**config.mk**
```make
export PLATFORM = ihp-sg13g2
export DESIGN_NAME = ray_dispatch
export DESIGN_NICKNAME = d
export VERILOG_FILES = /design/src/rtl/ray_dispatch_pkg.sv /design/src/rtl/ray_dispatch.sv
export SDC_FILE = /design/constraint.sdc
export NUM_CORES = 1
export LEC_CHECK = 0
export BUFFER_PORTS_ARGS = -buffer_cell sg13g2_buf_2
export CAP_MARGIN = 5
export CORE_MARGIN = 25
export CORE_UTILIZATION = 51
export DETAILED_ROUTE_END_ITERATION = 8
export GPL_TIMING_DRIVEN = 1
export PLACE_DENSITY_LB_ADDON = 0.12
export SLEW_MARGIN = 20
export SYNTH_ARGS = -nofsm -noshare
export SYNTH_HDL_FRONTEND = slang
export SYNTH_SLANG_ARGS = --single-unit
export TNS_END_PERCENT = 5
```
**constraint.sdc**
```tcl
create_clock -name clk -period 1.9 [get_ports clk]
set_input_delay 0.095 -clock clk [delete_from_list [all_inputs] [get_ports clk]]
set_output_delay 0.095 -clock clk [all_outputs]
set_load 0.01 [all_outputs]
```
**src/rtl/ray_dispatch_pkg.sv**
```systemverilog
// Shared definitions for the ray dispatch sequencer.
// - fip_t: signed Q16.16 fixed-point scalar.
// - FIP_ONE / FIP_MAX / FIP_MIN: 1.0 and the fixed-point extremes.
// - RAY_W and ray field offsets: layout of the flattened ray
//   {D.z, D.y, D.x, E.z, E.y, E.x}, with E.x in the low word.
// - state_e: sequencer FSM states.
package ray_dispatch_pkg;

  typedef logic signed [31:0] fip_t;

  localparam fip_t FIP_ONE = 32'sh0001_0000;
  localparam fip_t FIP_MAX = 32'sh7fff_ffff;
  localparam fip_t FIP_MIN = 32'sh8000_0000;

  localparam int unsigned RAY_W     = 192;
  localparam int unsigned RAY_EX_LSB = 0;
  localparam int unsigned RAY_EY_LSB = 32;
  localparam int unsigned RAY_EZ_LSB = 64;
  localparam int unsigned RAY_DX_LSB = 96;
  localparam int unsigned RAY_DY_LSB = 128;
  localparam int unsigned RAY_DZ_LSB = 160;

  typedef enum logic [2:0] {
    ST_IDLE,
    ST_FETCH,
    ST_LAUNCH,
    ST_ARM,
    ST_WAIT,
    ST_EMIT,
    ST_DONE
  } state_e;

endpackage

```
**src/rtl/ray_dispatch.sv**
```systemverilog
// Upstream sequencer for the triangle intersector batch unit.
// Pulls one ray at a time from the ray stream, launches one intersector
// batch over the full triangle list, waits for batch completion and emits
// one {hit, t, tri_index, ray_id} result per ray on a valid/ready stream.
// Ports:
//   clk, reset                  clock, synchronous active-high reset
//   start, i_ray_cnt, i_tri_cnt, i_baseaddr   frame start and parameters
//   ray_valid/ray_ready/ray_data              ray input stream
//   ins_ivalid, ins_baseaddr, ins_ray, ins_tri_cnt   batch launch (held)
//   ins_hit, ins_t, ins_tri_index, ins_finish        batch result
//   res_valid/res_ready, res_hit, res_t, res_tri_index, res_ray_id  results
//   busy, done                  frame status
module ray_dispatch #(
  parameter int unsigned RAY_W = 192,
  parameter int unsigned ID_W  = 32
) (
  input  logic             clk,
  input  logic             reset,
  input  logic             start,
  input  logic [ID_W-1:0]  i_ray_cnt,
  input  logic [31:0]      i_tri_cnt,
  input  logic [31:0]      i_baseaddr,
  input  logic             ray_valid,
  output logic             ray_ready,
  input  logic [RAY_W-1:0] ray_data,
  output logic             ins_ivalid,
  output logic [31:0]      ins_baseaddr,
  output logic [RAY_W-1:0] ins_ray,
  output logic [31:0]      ins_tri_cnt,
  input  logic             ins_hit,
  input  logic [31:0]      ins_t,
  input  logic [31:0]      ins_tri_index,
  input  logic             ins_finish,
  output logic             res_valid,
  input  logic             res_ready,
  output logic             res_hit,
  output logic [31:0]      res_t,
  output logic [31:0]      res_tri_index,
  output logic [ID_W-1:0]  res_ray_id,
  output logic             busy,
  output logic             done
);

  import ray_dispatch_pkg::*;

  state_e           state_q,     state_d;
  logic [ID_W-1:0]  ray_cnt_q,   ray_cnt_d;
  logic [ID_W-1:0]  ray_id_q,    ray_id_d;
  logic [31:0]      tri_cnt_q,   tri_cnt_d;
  logic [31:0]      base_q,      base_d;
  logic [RAY_W-1:0] ray_q,       ray_d;
  logic             res_hit_q,   res_hit_d;
  fip_t             res_t_q,     res_t_d;
  logic [31:0]      res_idx_q,   res_idx_d;
  logic             res_valid_q, res_valid_d;
  logic             busy_q,      busy_d;

  always_comb begin
    state_d     = state_q;
    ray_cnt_d   = ray_cnt_q;
    ray_id_d    = ray_id_q;
    tri_cnt_d   = tri_cnt_q;
    base_d      = base_q;
    ray_d       = ray_q;
    res_hit_d   = res_hit_q;
    res_t_d     = res_t_q;
    res_idx_d   = res_idx_q;
    res_valid_d = res_valid_q;
    busy_d      = busy_q;

    case (state_q)
      ST_IDLE: begin
        if (start) begin
          ray_cnt_d = i_ray_cnt;
          tri_cnt_d = i_tri_cnt;
          base_d    = i_baseaddr;
          ray_id_d  = '0;
          busy_d    = 1'b1;
          state_d   = (i_ray_cnt == '0) ? ST_DONE : ST_FETCH;
        end
      end
      ST_FETCH: begin
        if (ray_valid) begin
          ray_d = ray_data;
          if (tri_cnt_q == '0) begin
            // An empty scene must not launch: the intersector's count-1 would wrap.
            res_hit_d   = 1'b0;
            res_t_d     = FIP_MAX;
            res_idx_d   = '0;
            res_valid_d = 1'b1;
            state_d     = ST_EMIT;
          end else begin
            state_d = ST_LAUNCH;
          end
        end
      end
      ST_LAUNCH: state_d = ST_ARM;
      // finish is still high from the previous idle period this cycle.
      ST_ARM:    state_d = ST_WAIT;
      ST_WAIT: begin
        if (ins_finish) begin
          res_hit_d   = ins_hit;
          res_t_d     = fip_t'(ins_t);
          res_idx_d   = ins_tri_index;
          res_valid_d = 1'b1;
          state_d     = ST_EMIT;
        end
      end
      ST_EMIT: begin
        if (res_ready) begin
          res_valid_d = 1'b0;
          ray_id_d    = ray_id_q + ID_W'(1);
          state_d     = (ray_id_q == ray_cnt_q - ID_W'(1)) ? ST_DONE : ST_FETCH;
        end
      end
      ST_DONE: begin
        busy_d  = 1'b0;
        state_d = ST_IDLE;
      end
      default: state_d = ST_IDLE;
    endcase
  end

  always_ff @(posedge clk) begin
    if (reset) begin
      state_q     <= ST_IDLE;
      ray_cnt_q   <= '0;
      ray_id_q    <= '0;
      tri_cnt_q   <= '0;
      base_q      <= '0;
      ray_q       <= '0;
      res_hit_q   <= 1'b0;
      res_t_q     <= '0;
      res_idx_q   <= '0;
      res_valid_q <= 1'b0;
      busy_q      <= 1'b0;
    end else begin
      state_q     <= state_d;
      ray_cnt_q   <= ray_cnt_d;
      ray_id_q    <= ray_id_d;
      tri_cnt_q   <= tri_cnt_d;
      base_q      <= base_d;
      ray_q       <= ray_d;
      res_hit_q   <= res_hit_d;
      res_t_q     <= res_t_d;
      res_idx_q   <= res_idx_d;
      res_valid_q <= res_valid_d;
      busy_q      <= busy_d;
    end
  end

  assign ray_ready     = (state_q == ST_FETCH);
  assign ins_ivalid    = (state_q == ST_LAUNCH);
  assign done          = (state_q == ST_DONE);
  assign ins_baseaddr  = base_q;
  assign ins_ray       = ray_q;
  assign ins_tri_cnt   = tri_cnt_q;
  assign res_valid     = res_valid_q;
  assign res_hit       = res_hit_q;
  assign res_t         = res_t_q;
  assign res_tri_index = res_idx_q;
  assign res_ray_id    = ray_id_q;
  assign busy          = busy_q;

endmodule

```
==> out/metrics.yaml, run 1 <==
ctsRootBufferMaster: "buf_8"
setup_viol: 0
taps: 0
initial_utilization_pct: 52.0
critPathMaxFanout: 5
crit_slowest_cell: "nand4_1"
min_from: "res_ready"
rr_worst_depth: 7
cts-buffers-inserted: 58
gr-total-overflow: 0
ant_nets: 0
finalCritPeriodShare_pct: 95.0
place_congestion: 0.671
synthCells: 1986
clk_latency_ns: 0.35
fin_hold_ws_ns: 0.0709
ys_ff_latch: 390
ios: 717
finalHoldViolCount: 0
fmax_ghz: 0.554
antenna_found_initial: 0
regToRegEndpoint: "res_ray_id[28]$_SDFFE_PP0P_"
synth_top_area_share_pct: 58.1
synth_area_leaders: "dfrbpq_1 58%, nand2_1 13%, a21oi_1 8.6%"
grt_max_degree: 9
wl_um: 124000
synth_area_leader_cell: "dfrbpq_1"
post-place-ws_ns: 0.00375
nets: 3921
die_x_um: 304
cp_common_cell: "nand4_1"
rr_startpoint: "res_ray_id[4]$_SDFFE_PP0P_"
dr.first_iter.drc_count: 2245
dp_hpwl_um: 86300
wl_per_cell_um: 34.9
r2r_slack_ns: 0.09
p_per_area_nw_per_um2: 528
setup-tns-final_ns: 0
syn_avg_cell_area_sq_um: 16.6
hold_end: "res_valid$_SDFFE_PP0P_"
ir_drop_v: 0.0189
syn_area_sq_um: 32900
grt_pass1_wl_um: 177000
max_stage_delay_ns: 0.27
cap_viol_max_count: 0
fill_cells: 2183
relSlewSlack_pct: 81.6
grt_util_all_layers_pct: 17.0
die_y_um: 304
critical_path.cell_chain: "nand4_1, nor3_1, and4_1, nand4_1, nor4_1, mux2_1, a21oi_1"
slew_violations: 0
min_period_ns: 1.81
rsz0062_at_grt: "true"
ys_seq_area_share_pct: 58.1
critPathKind: "flip-flop to flip-flop"
dieArea_sq_um: 92400
setup_ws_ns: 0.0943
ys_types: 38
antenna_cells: 0
drv_fanout: 0
leakagePower_nw: 1240
required_ns: 2.12
cts_tree: "built"
worst_pin_slew_ns: 0.462
drt_pre_antenna_iters: 5
status: "finished clean"
io_buffers: 716
vias: 21500
cts_sinks: 390
cts.path.max_buffers: 3
rows: 66
crit_path_end_kind: "flip-flop"
min_path_cells: 4
cp-start-kind: "flip-flop"
core_sq_um: 63200
syn2layout_area_growth_pct: 55.5
drc: 0
grt_pass1_vias: 21000
yosysWarnings: 1
final_layout_size_suffix_gt1_share_pct: 23.2
clk_pin_slew_worst_paths_ns: 0.03
fin_skew_ns: 0.00843
crit_arrival_ns: 2.02
viasPerCell: 6.02
cts_htree_levels: 3
hp-class: "primary input to flip-flop"
==> sequential cells by signal, summed over array words and instances (netlist names), 3 cells and up <==
name / count
ray_cnt_q: 32
state_q: 3
res_t: 32
ins_ray: 192
ins_tri_cnt: 32
ins_baseaddr: 32
res_tri_index: 32
res_ray_id: 32
==> report_power, final <==
part           internal, mW  switching [mW]
logic                  2.61            3.75
clock network          4.60            2.55
registers              12.9           0.625
total                  20.1            6.92
==> how the worst max path moves through the flow <==
stage	startpoint	to	slack (ns)	depth (start not counted)
after floorplan	ray_cnt_q[5]$_SDFFE_PP0P_	state_q[1]$_SDFFE_PP0P_	0.32	7
after global placement	i_ray_cnt[21]	state_q[0]$_SDFFE_PP0P_	0.03	8
after detailed placement	i_ray_cnt[21]	state_q[0]$_SDFFE_PP0P_	0.004	8
after CTS	i_ray_cnt[30]	state_q[0]$_SDFFE_PP0P_	0.002	9
after global routing	res_ray_id[4]$_SDFFE_PP0P_	res_ray_id[27]$_SDFFE_PP0P_	-0.05	7
final	res_ray_id[4]$_SDFFE_PP0P_	res_ray_id[28]$_SDFFE_PP0P_	0.09	7
==> cell usage in the layout, fill, tap and decap left out, types with 2 or more instances in the layout <==
master / netlist / layout
a21o_1: 6 / 6
a21oi_1: 311 / 311
a221oi_1: 36 / 36
a22oi_1: 41 / 41
and2_1: 9 / 9
and3_1: 6 / 6
and4_1: 7 / 7
and4_2: 3 / 3
buf_1: 141 / 195
buf_16: 0 / 56
buf_2: 15 / 736
buf_4: 6 / 8
buf_8: 7 / 13
dfrbpq_1: 390 / 390
dlygate4sd3_1: 0 / 353
inv_1: 83 / 83
mux2_1: 11 / 11
nand2_1: 604 / 604
nand2b_1: 7 / 7
nand3_1: 18 / 18
nand3b_1: 7 / 7
nand4_1: 28 / 28
nor2_1: 84 / 84
nor2b_1: 7 / 7
nor3_1: 25 / 25
nor4_1: 32 / 31
nor4_2: 2 / 3
o21ai_1: 31 / 31
or2_1: 5 / 5
or3_1: 5 / 5
or3_2: 4 / 4
or4_1: 2 / 2
tiehi: 1 / 390
xnor2_1: 25 / 25
xor2_1: 22 / 22
==> cells in the mapped netlist <==
| cell | instances |
|---|---|
| or4_1 | 2 |
| nor4_1 | 32 |
| mux2_1 | 11 |
| a21o_1 | 6 |
| nor2b_1 | 7 |
| a22oi_1 | 41 |
| or3_1 | 5 |
| xnor2_1 | 25 |
| mux2_2 | 1 |
| and2_1 | 9 |
| and3_1 | 6 |
| nor2_1 | 84 |
| nand3_1 | 18 |
| or2_1 | 5 |
| nand2b_1 | 7 |
| nand3b_1 | 7 |
| nor2_2 | 1 |
| nor3_1 | 25 |
| nor3_2 | 1 |
| mux4_1 | 1 |
| dfrbpq_1 | 390 |
| inv_1 | 83 |
| nand4_1 | 28 |
| or3_2 | 4 |
| buf_4 | 6 |
| buf_1 | 141 |
| nor4_2 | 2 |
| xor2_1 | 22 |
| or2_2 | 1 |
| a21oi_1 | 311 |
| a221oi_1 | 36 |
| buf_8 | 7 |
| buf_2 | 15 |
| tiehi | 1 |
| and4_1 | 7 |
| o21ai_1 | 31 |
| nand2_1 | 604 |
| and4_2 | 3 |
==> routing by layer <==
metal | up-vias | routed length, um | track usage (%)
Metal1 | 9715 | - | -
Metal2 | 10300 | 59600 | 42.3
Metal3 | 1418 | 53000 | 25.4
Metal4 | 51 | 11200 | 1.88
Metal5 | - | 568 | 0.162
==> final cells by class <==
type                    count  area (sq um)  area share, %
multi-input cells        1343         11900           23.3
repair buffers           1296         14100           27.5
clock inverters             1          7.26         0.0142
tie cells                 390          2830           5.53
inverters                  83           452          0.883
clock buffers              65          2750           5.38
flip-flops and latches    390         19100           37.4
==> metrics by stage <==
step,power [mW],cells,cell area (sq um),util (%)
global placement,18.8,3144,42600,67.3
global route,27.8,3568,51200,80.9
floorplan,16.5,2375,35700,-
finish,27.0,3568,51200,80.9
CTS,26.5,3563,51100,80.8
detailed placement,19.0,3144,42600,67.3
==> what timing repair did <==
item	in CTS	in global routing
resized for setup	0	2
setup buffers	0	5
setup endpoints to repair	0	58
hold buffers	353	0
endpoints found under the hold margin	353	0
==> critical path, delay by kind of cell, from the launching register on <==
kind	cells	cell delay (ns)
AOI/OAI and AO/OA	1	0.08
DFF	1	0.25
muxes	1	0.21
and+or+nand+nor	5	1.13
==> cells by family after synthesis <==
family                 Yosys count  share of synthesized area [%]
AO/OA/AOI/OAI                  425                           12.6
XOR/XNOR                        47                           2.07
buffers and inverters          252                           5.66
flip-flops                     390                           58.1
multiplexers                    13                          0.783
other                            1                         0.0221
AND/OR/NAND/NOR                858                           20.8
Note: power is estimated with default switching activity, not from simulation.
==> inputs of run 2 (changes only) <==
--- a/config.mk
+++ b/config.mk
@@ -12,6 +12,7 @@
 export DETAILED_ROUTE_END_ITERATION = 8
 export GPL_TIMING_DRIVEN = 1
 export PLACE_DENSITY_LB_ADDON = 0.12
+export SETUP_SLACK_MARGIN = 0.5
 export SLEW_MARGIN = 20
 export SYNTH_ARGS = -nofsm -noshare
 export SYNTH_HDL_FRONTEND = slang
==> run 2 against run 1 <==
Effect of this change:
- register-to-register slack improved by 0.05 ns
- flip-flop and latch count did not move
- final cell count rose by 2.6%
- design area rose by 3.0%
- largest cell class unchanged
- clock skew rose by 0.0032 ns
- critical path depth rose by 3
- highest routed layer unchanged
==> out/metrics.yaml, run 2 (synthesized netlist as in run 1, its figures left out) <==
rsz0062_at_grt: "true"
cap_viol_max_count: 0
wl_per_cell_um: 36.0
rows: 66
ios: 717
hold_end: "res_valid$_SDFFE_PP0P_"
required_ns: 2.03
fin_hold_ws_ns: 0.0959
grt_pass1_wl_um: 182000
crit_arrival_ns: 1.89
post-place-ws_ns: 0.0933
min_period_ns: 1.76
grt_util_all_layers_pct: 17.5
dieArea_sq_um: 92400
regToRegEndpoint: "res_t[1]$_SDFFE_PP0P_"
r2r_slack_ns: 0.14
cts_htree_levels: 3
vias: 22700
placed_cells: 3141
layout_common_cells: "753 x buf_2, 603 x nand2_1, 390 x tiehi"
dr.first_iter.drc_count: 2631
cp-start-kind: "flip-flop"
dpl-instance-area_sq_um: 42500
syn2layout_area_growth_pct: 60.2
initial_utilization_pct: 52.0
taps: 0
hp-class: "primary input to flip-flop"
slew_violations: 0
finalHoldViolCount: 0
worst_pin_slew_ns: 0.377
fmax_ghz: 0.569
antenna_found_initial: 0
largest_reg_flops: 192
nets: 4014
dp_hpwl_um: 85300
place_congestion: 0.664
power_mw: 28.0
drt_pre_antenna_iters: 5
final_layout_size_suffix_gt1_share_pct: 25.5
rr_startpoint: "ins_tri_cnt[26]$_SDFFE_PP0P_"
fin_skew_ns: 0.0116
gr-total-overflow: 0
ctsRootBufferMaster: "buf_8"
viasPerCell: 6.20
cts.path.max_buffers: 3
die_y_um: 304
finalInstanceArea_sq_um: 52700
fin_util_pct: 83.3
crit_path_end_kind: "flip-flop"
setup_ws_ns: 0.144
min_path_cells: 4
clk_pin_slew_worst_paths_ns: 0.03
ant_nets: 0
status: "finished clean"
grt_pass1_vias: 21200
clk_latency_ns: 0.34
finalCritPeriodShare_pct: 92.4
relSlewSlack_pct: 85.0
cts_sinks: 390
critPathMaxFanout: 7
drc: 0
setup_viol: 0
stdcell_count: 3661
ir_drop_v: 0.0250
p_per_area_nw_per_um2: 532
critPathKind: "flip-flop to flip-flop"
grt_max_degree: 9
layout_commonest_cell: "buf_2"
die_x_um: 304
core_sq_um: 63200
cts_tree: "built"
cts-buffers-inserted: 58
rr_worst_depth: 10
min_from: "res_ready"
wl_um: 132000
drv_fanout: 0
io_buffers: 716
antenna_cells: 0
setup-tns-final_ns: 0
leakagePower_nw: 1190
[run 2: how the worst max path moves through the flow]
stage | from | endpoint | slack, ns | depth (start not counted)
global route | ins_tri_cnt[21]$_SDFFE_PP0P_ | res_t[28]$_SDFFE_PP0P_ | 0.08 | 10
CTS | ray_cnt_q[6]$_SDFFE_PP0P_ | state_q[2]$_SDFFE_PP0P_ | 0.30 | 10
detailed placement | ins_tri_cnt[7]$_SDFFE_PP0P_ | res_t[5]$_SDFFE_PP0P_ | 0.09 | 8
global placement | ins_tri_cnt[7]$_SDFFE_PP0P_ | res_tri_index[7]$_SDFFE_PP0P_ | 0.14 | 9
floorplan | res_ray_id[2]$_SDFFE_PP0P_ | res_ray_id[28]$_SDFFE_PP0P_ | 0.44 | 10
finish | ins_tri_cnt[26]$_SDFFE_PP0P_ | res_t[1]$_SDFFE_PP0P_ | 0.14 | 10
[run 2: where the power goes]
part,internal [mW],switching [mW],total [mW]
Clock,4.60,2.57,7.17
Combinational,3.16,4.15,7.31
Sequential,12.9,0.667,13.5
Total,20.6,7.39,28.0
[run 2: worst max-delay path, stage by stage (launching register included)]
cell      delay [ns]
dfrbpq_1        0.21
nor4_2          0.18
nand4_1         0.17
buf_2           0.12
nor3_2          0.08
and3_1          0.14
o21ai_1         0.06
buf_4           0.12
buf_16          0.09
buf_8           0.08
a221oi_1        0.29
[run 2: routing by layer]
metal	wire length [um]	track usage, %	part of all wire (%)
Metal2	62900	43.9	48
Metal3	53000	25.5	40
Metal4	15400	2.60	12
Metal5	631	0.0332	0.48
[run 2: area by class of cell]
| class | instances | area (sq um) |
|---|---|---|
| clock buffers | 65 | 2750 |
| clock inverters | 1 | 7.26 |
| fillers | 2003 | 10500 |
| inverters | 83 | 454 |
| multi-input cells | 1343 | 12200 |
| flip-flops and latches | 390 | 19200 |
| tie cells | 390 | 2830 |
| repair buffers | 1389 | 15300 |
[run 2: repair_timing]
action,in CTS,in global routing
setup endpoints to repair,354,385
pin swaps,41,46
setup buffers,45,55
hold buffers,354,0
resized for setup,73,60
endpoints found under the hold margin,353,0
==> inputs of run 3 (changes only) <==
--- a/config.mk
+++ b/config.mk
@@ -6,12 +6,12 @@
 export NUM_CORES = 1
 export LEC_CHECK = 0
 export BUFFER_PORTS_ARGS = -buffer_cell sg13g2_buf_2
-export CAP_MARGIN = 5
 export CORE_MARGIN = 25
 export CORE_UTILIZATION = 51
 export DETAILED_ROUTE_END_ITERATION = 8
 export GPL_TIMING_DRIVEN = 1
 export PLACE_DENSITY_LB_ADDON = 0.12
+export REMOVE_ABC_BUFFERS = 1
 export SETUP_SLACK_MARGIN = 0.5
 export SLEW_MARGIN = 20
 export SYNTH_ARGS = -nofsm -noshare
==> run 3 against run 2 <==
Effect of this change:
- wire length shrank 7.0%
- register-to-register slack gained 0.02 ns
- sequential power is essentially flat
- final cell count shrank 1.1%
- critical path depth shrank 1
- combinational power shrank 6.7%
- die area is the same
- largest cell class unchanged
- largest power group unchanged
==> out/metrics.yaml, run 3 (synthesized netlist as in run 1, its figures left out) <==
fin_skew_ns: 0.0107
cts_tree: "built"
worst_pin_slew_ns: 0.400
ctsRootBufferMaster: "buf_8"
dieArea_sq_um: 92400
layout_commonest_cell: "buf_2"
ir_drop_v: 0.0115
place_congestion: 0.632
setup-tns-final_ns: 0
antenna_found_initial: 0
antenna_cells: 0
largest_reg_flops: 192
taps: 0
critPathKind: "flip-flop to flip-flop"
drv_fanout: 0
cp-start-kind: "flip-flop"
ios: 717
nets: 3974
r2r_slack_ns: 0.16
fill_cells: 2146
setup_viol: 0
ant_nets: 0
grt_pass1_vias: 21000
critPathMaxFanout: 4
fin_hold_ws_ns: 0.0811
rows: 66
crit_arrival_ns: 1.94
cts_sinks: 390
grt_pass1_wl_um: 174000
grt_util_all_layers_pct: 16.6
dp_hpwl_um: 84700
vias: 21500
clk_latency_ns: 0.34
cts.path.max_buffers: 3
required_ns: 2.10
rsz0062_at_grt: "true"
final_layout_size_suffix_gt1_share_pct: 24.7
syn2layout_area_growth_pct: 58.7
clk_pin_slew_worst_paths_ns: 0.03
dr.first_iter.drc_count: 2359
finalHoldViolCount: 0
min_period_ns: 1.74
fmax_ghz: 0.576
wl_um: 123000
leakagePower_nw: 1180
die_x_um: 304
crit_path_end_kind: "flip-flop"
gr-total-overflow: 0
relSlewSlack_pct: 84.0
core_sq_um: 63200
viasPerCell: 5.93
drt_pre_antenna_iters: 5
layout_common_cells: "745 x buf_2, 603 x nand2_1, 390 x tiehi"
status: "finished clean"
fin_util_pct: 82.6
cap_viol_max_count: 0
grt_max_degree: 9
finalCritPeriodShare_pct: 91.4
cts-buffers-inserted: 58
power_mw: 27.5
drc: 0
die_y_um: 304
initial_utilization_pct: 52.0
p_per_area_nw_per_um2: 527
slew_violations: 0
hp-class: "primary input to flip-flop"
wl_per_cell_um: 33.9
cts_htree_levels: 3
io_buffers: 716
run 3: changes by cell type in the layout (fill, tap and decap cells not counted), sizes merged:
cell,delta
buf,-40
run 3: critical path: stages (launching register included):
cell,delay (ns)
dfrbpq_2,0.20
nor4_2,0.20
nand4_1,0.25
buf_2,0.14
buf_1,0.09
nor4_2,0.17
nor3_1,0.07
a21o_1,0.14
or4_1,0.23
o21ai_1,0.11
run 3: metrics by stage:
stage	cells	cell area, sq um	setup WS (ns)
final	3621	52200	0.163
after global routing	3621	52200	0.118
after CTS	3607	52000	0.263
after detailed placement	3147	42600	0.0563
after global placement	3146	42500	0.149
after floorplan	2206	34300	-1.53
run 3: worst paths after layout:
kind | endpoint | cells past startpoint | startpoint
worst min-delay path | res_valid$_SDFFE_PP0P_ | 4 | res_ready
worst max-delay path | state_q[1]$_SDFFE_PP0P_ | 9 | ray_cnt_q[5]$_SDFFE_PP0P_
worst min register to register | ins_ray[13]$_SDFFE_PP0P_ | 2 | ins_ray[13]$_SDFFE_PP0P_
worst max register to register | state_q[1]$_SDFFE_PP0P_ | 9 | ray_cnt_q[5]$_SDFFE_PP0P_
run 3: where the power goes:
group	switching (mW)	total, mW	internal [mW]
Clock	2.55	7.15	4.60
Sequential	0.673	13.5	12.9
Combinational	3.84	6.82	2.98
run 3: layout make-up:
type / instances / area [sq um] / share of cell area [%]
Inverter: 83 / 454 / 0.869
Clock buffer: 65 / 2750 / 5.27
Sequential cell: 390 / 19100 / 36.7
Multi-Input combinational cell: 1343 / 12100 / 23.3
Tie cell: 390 / 2830 / 5.42
Timing Repair Buffer: 1349 / 14900 / 28.5
Clock inverter: 1 / 7.26 / 0.0139
run 3: routing by layer:
layer | vias to the layer above | global-route usage [%] | routed length (um)
Metal2 | 10200 | 42.3 | 61400
Metal4 | 34 | 3.03 | 12600
Metal1 | 9816 | - | -
Metal3 | 1392 | 23.3 | 48200
Metal5 | - | 0.199 | 566
run 3: repair_timing:
action / 4_1_cts / 5_1_grt
hold buffers: 354 / 0
endpoints found under the setup margin: 355 / 375
setup buffers: 40 / 14
resized for setup: 58 / 38
cloned: 0 / 0
hold endpoints to repair: 353 / 0
pin swaps: 41 / 26
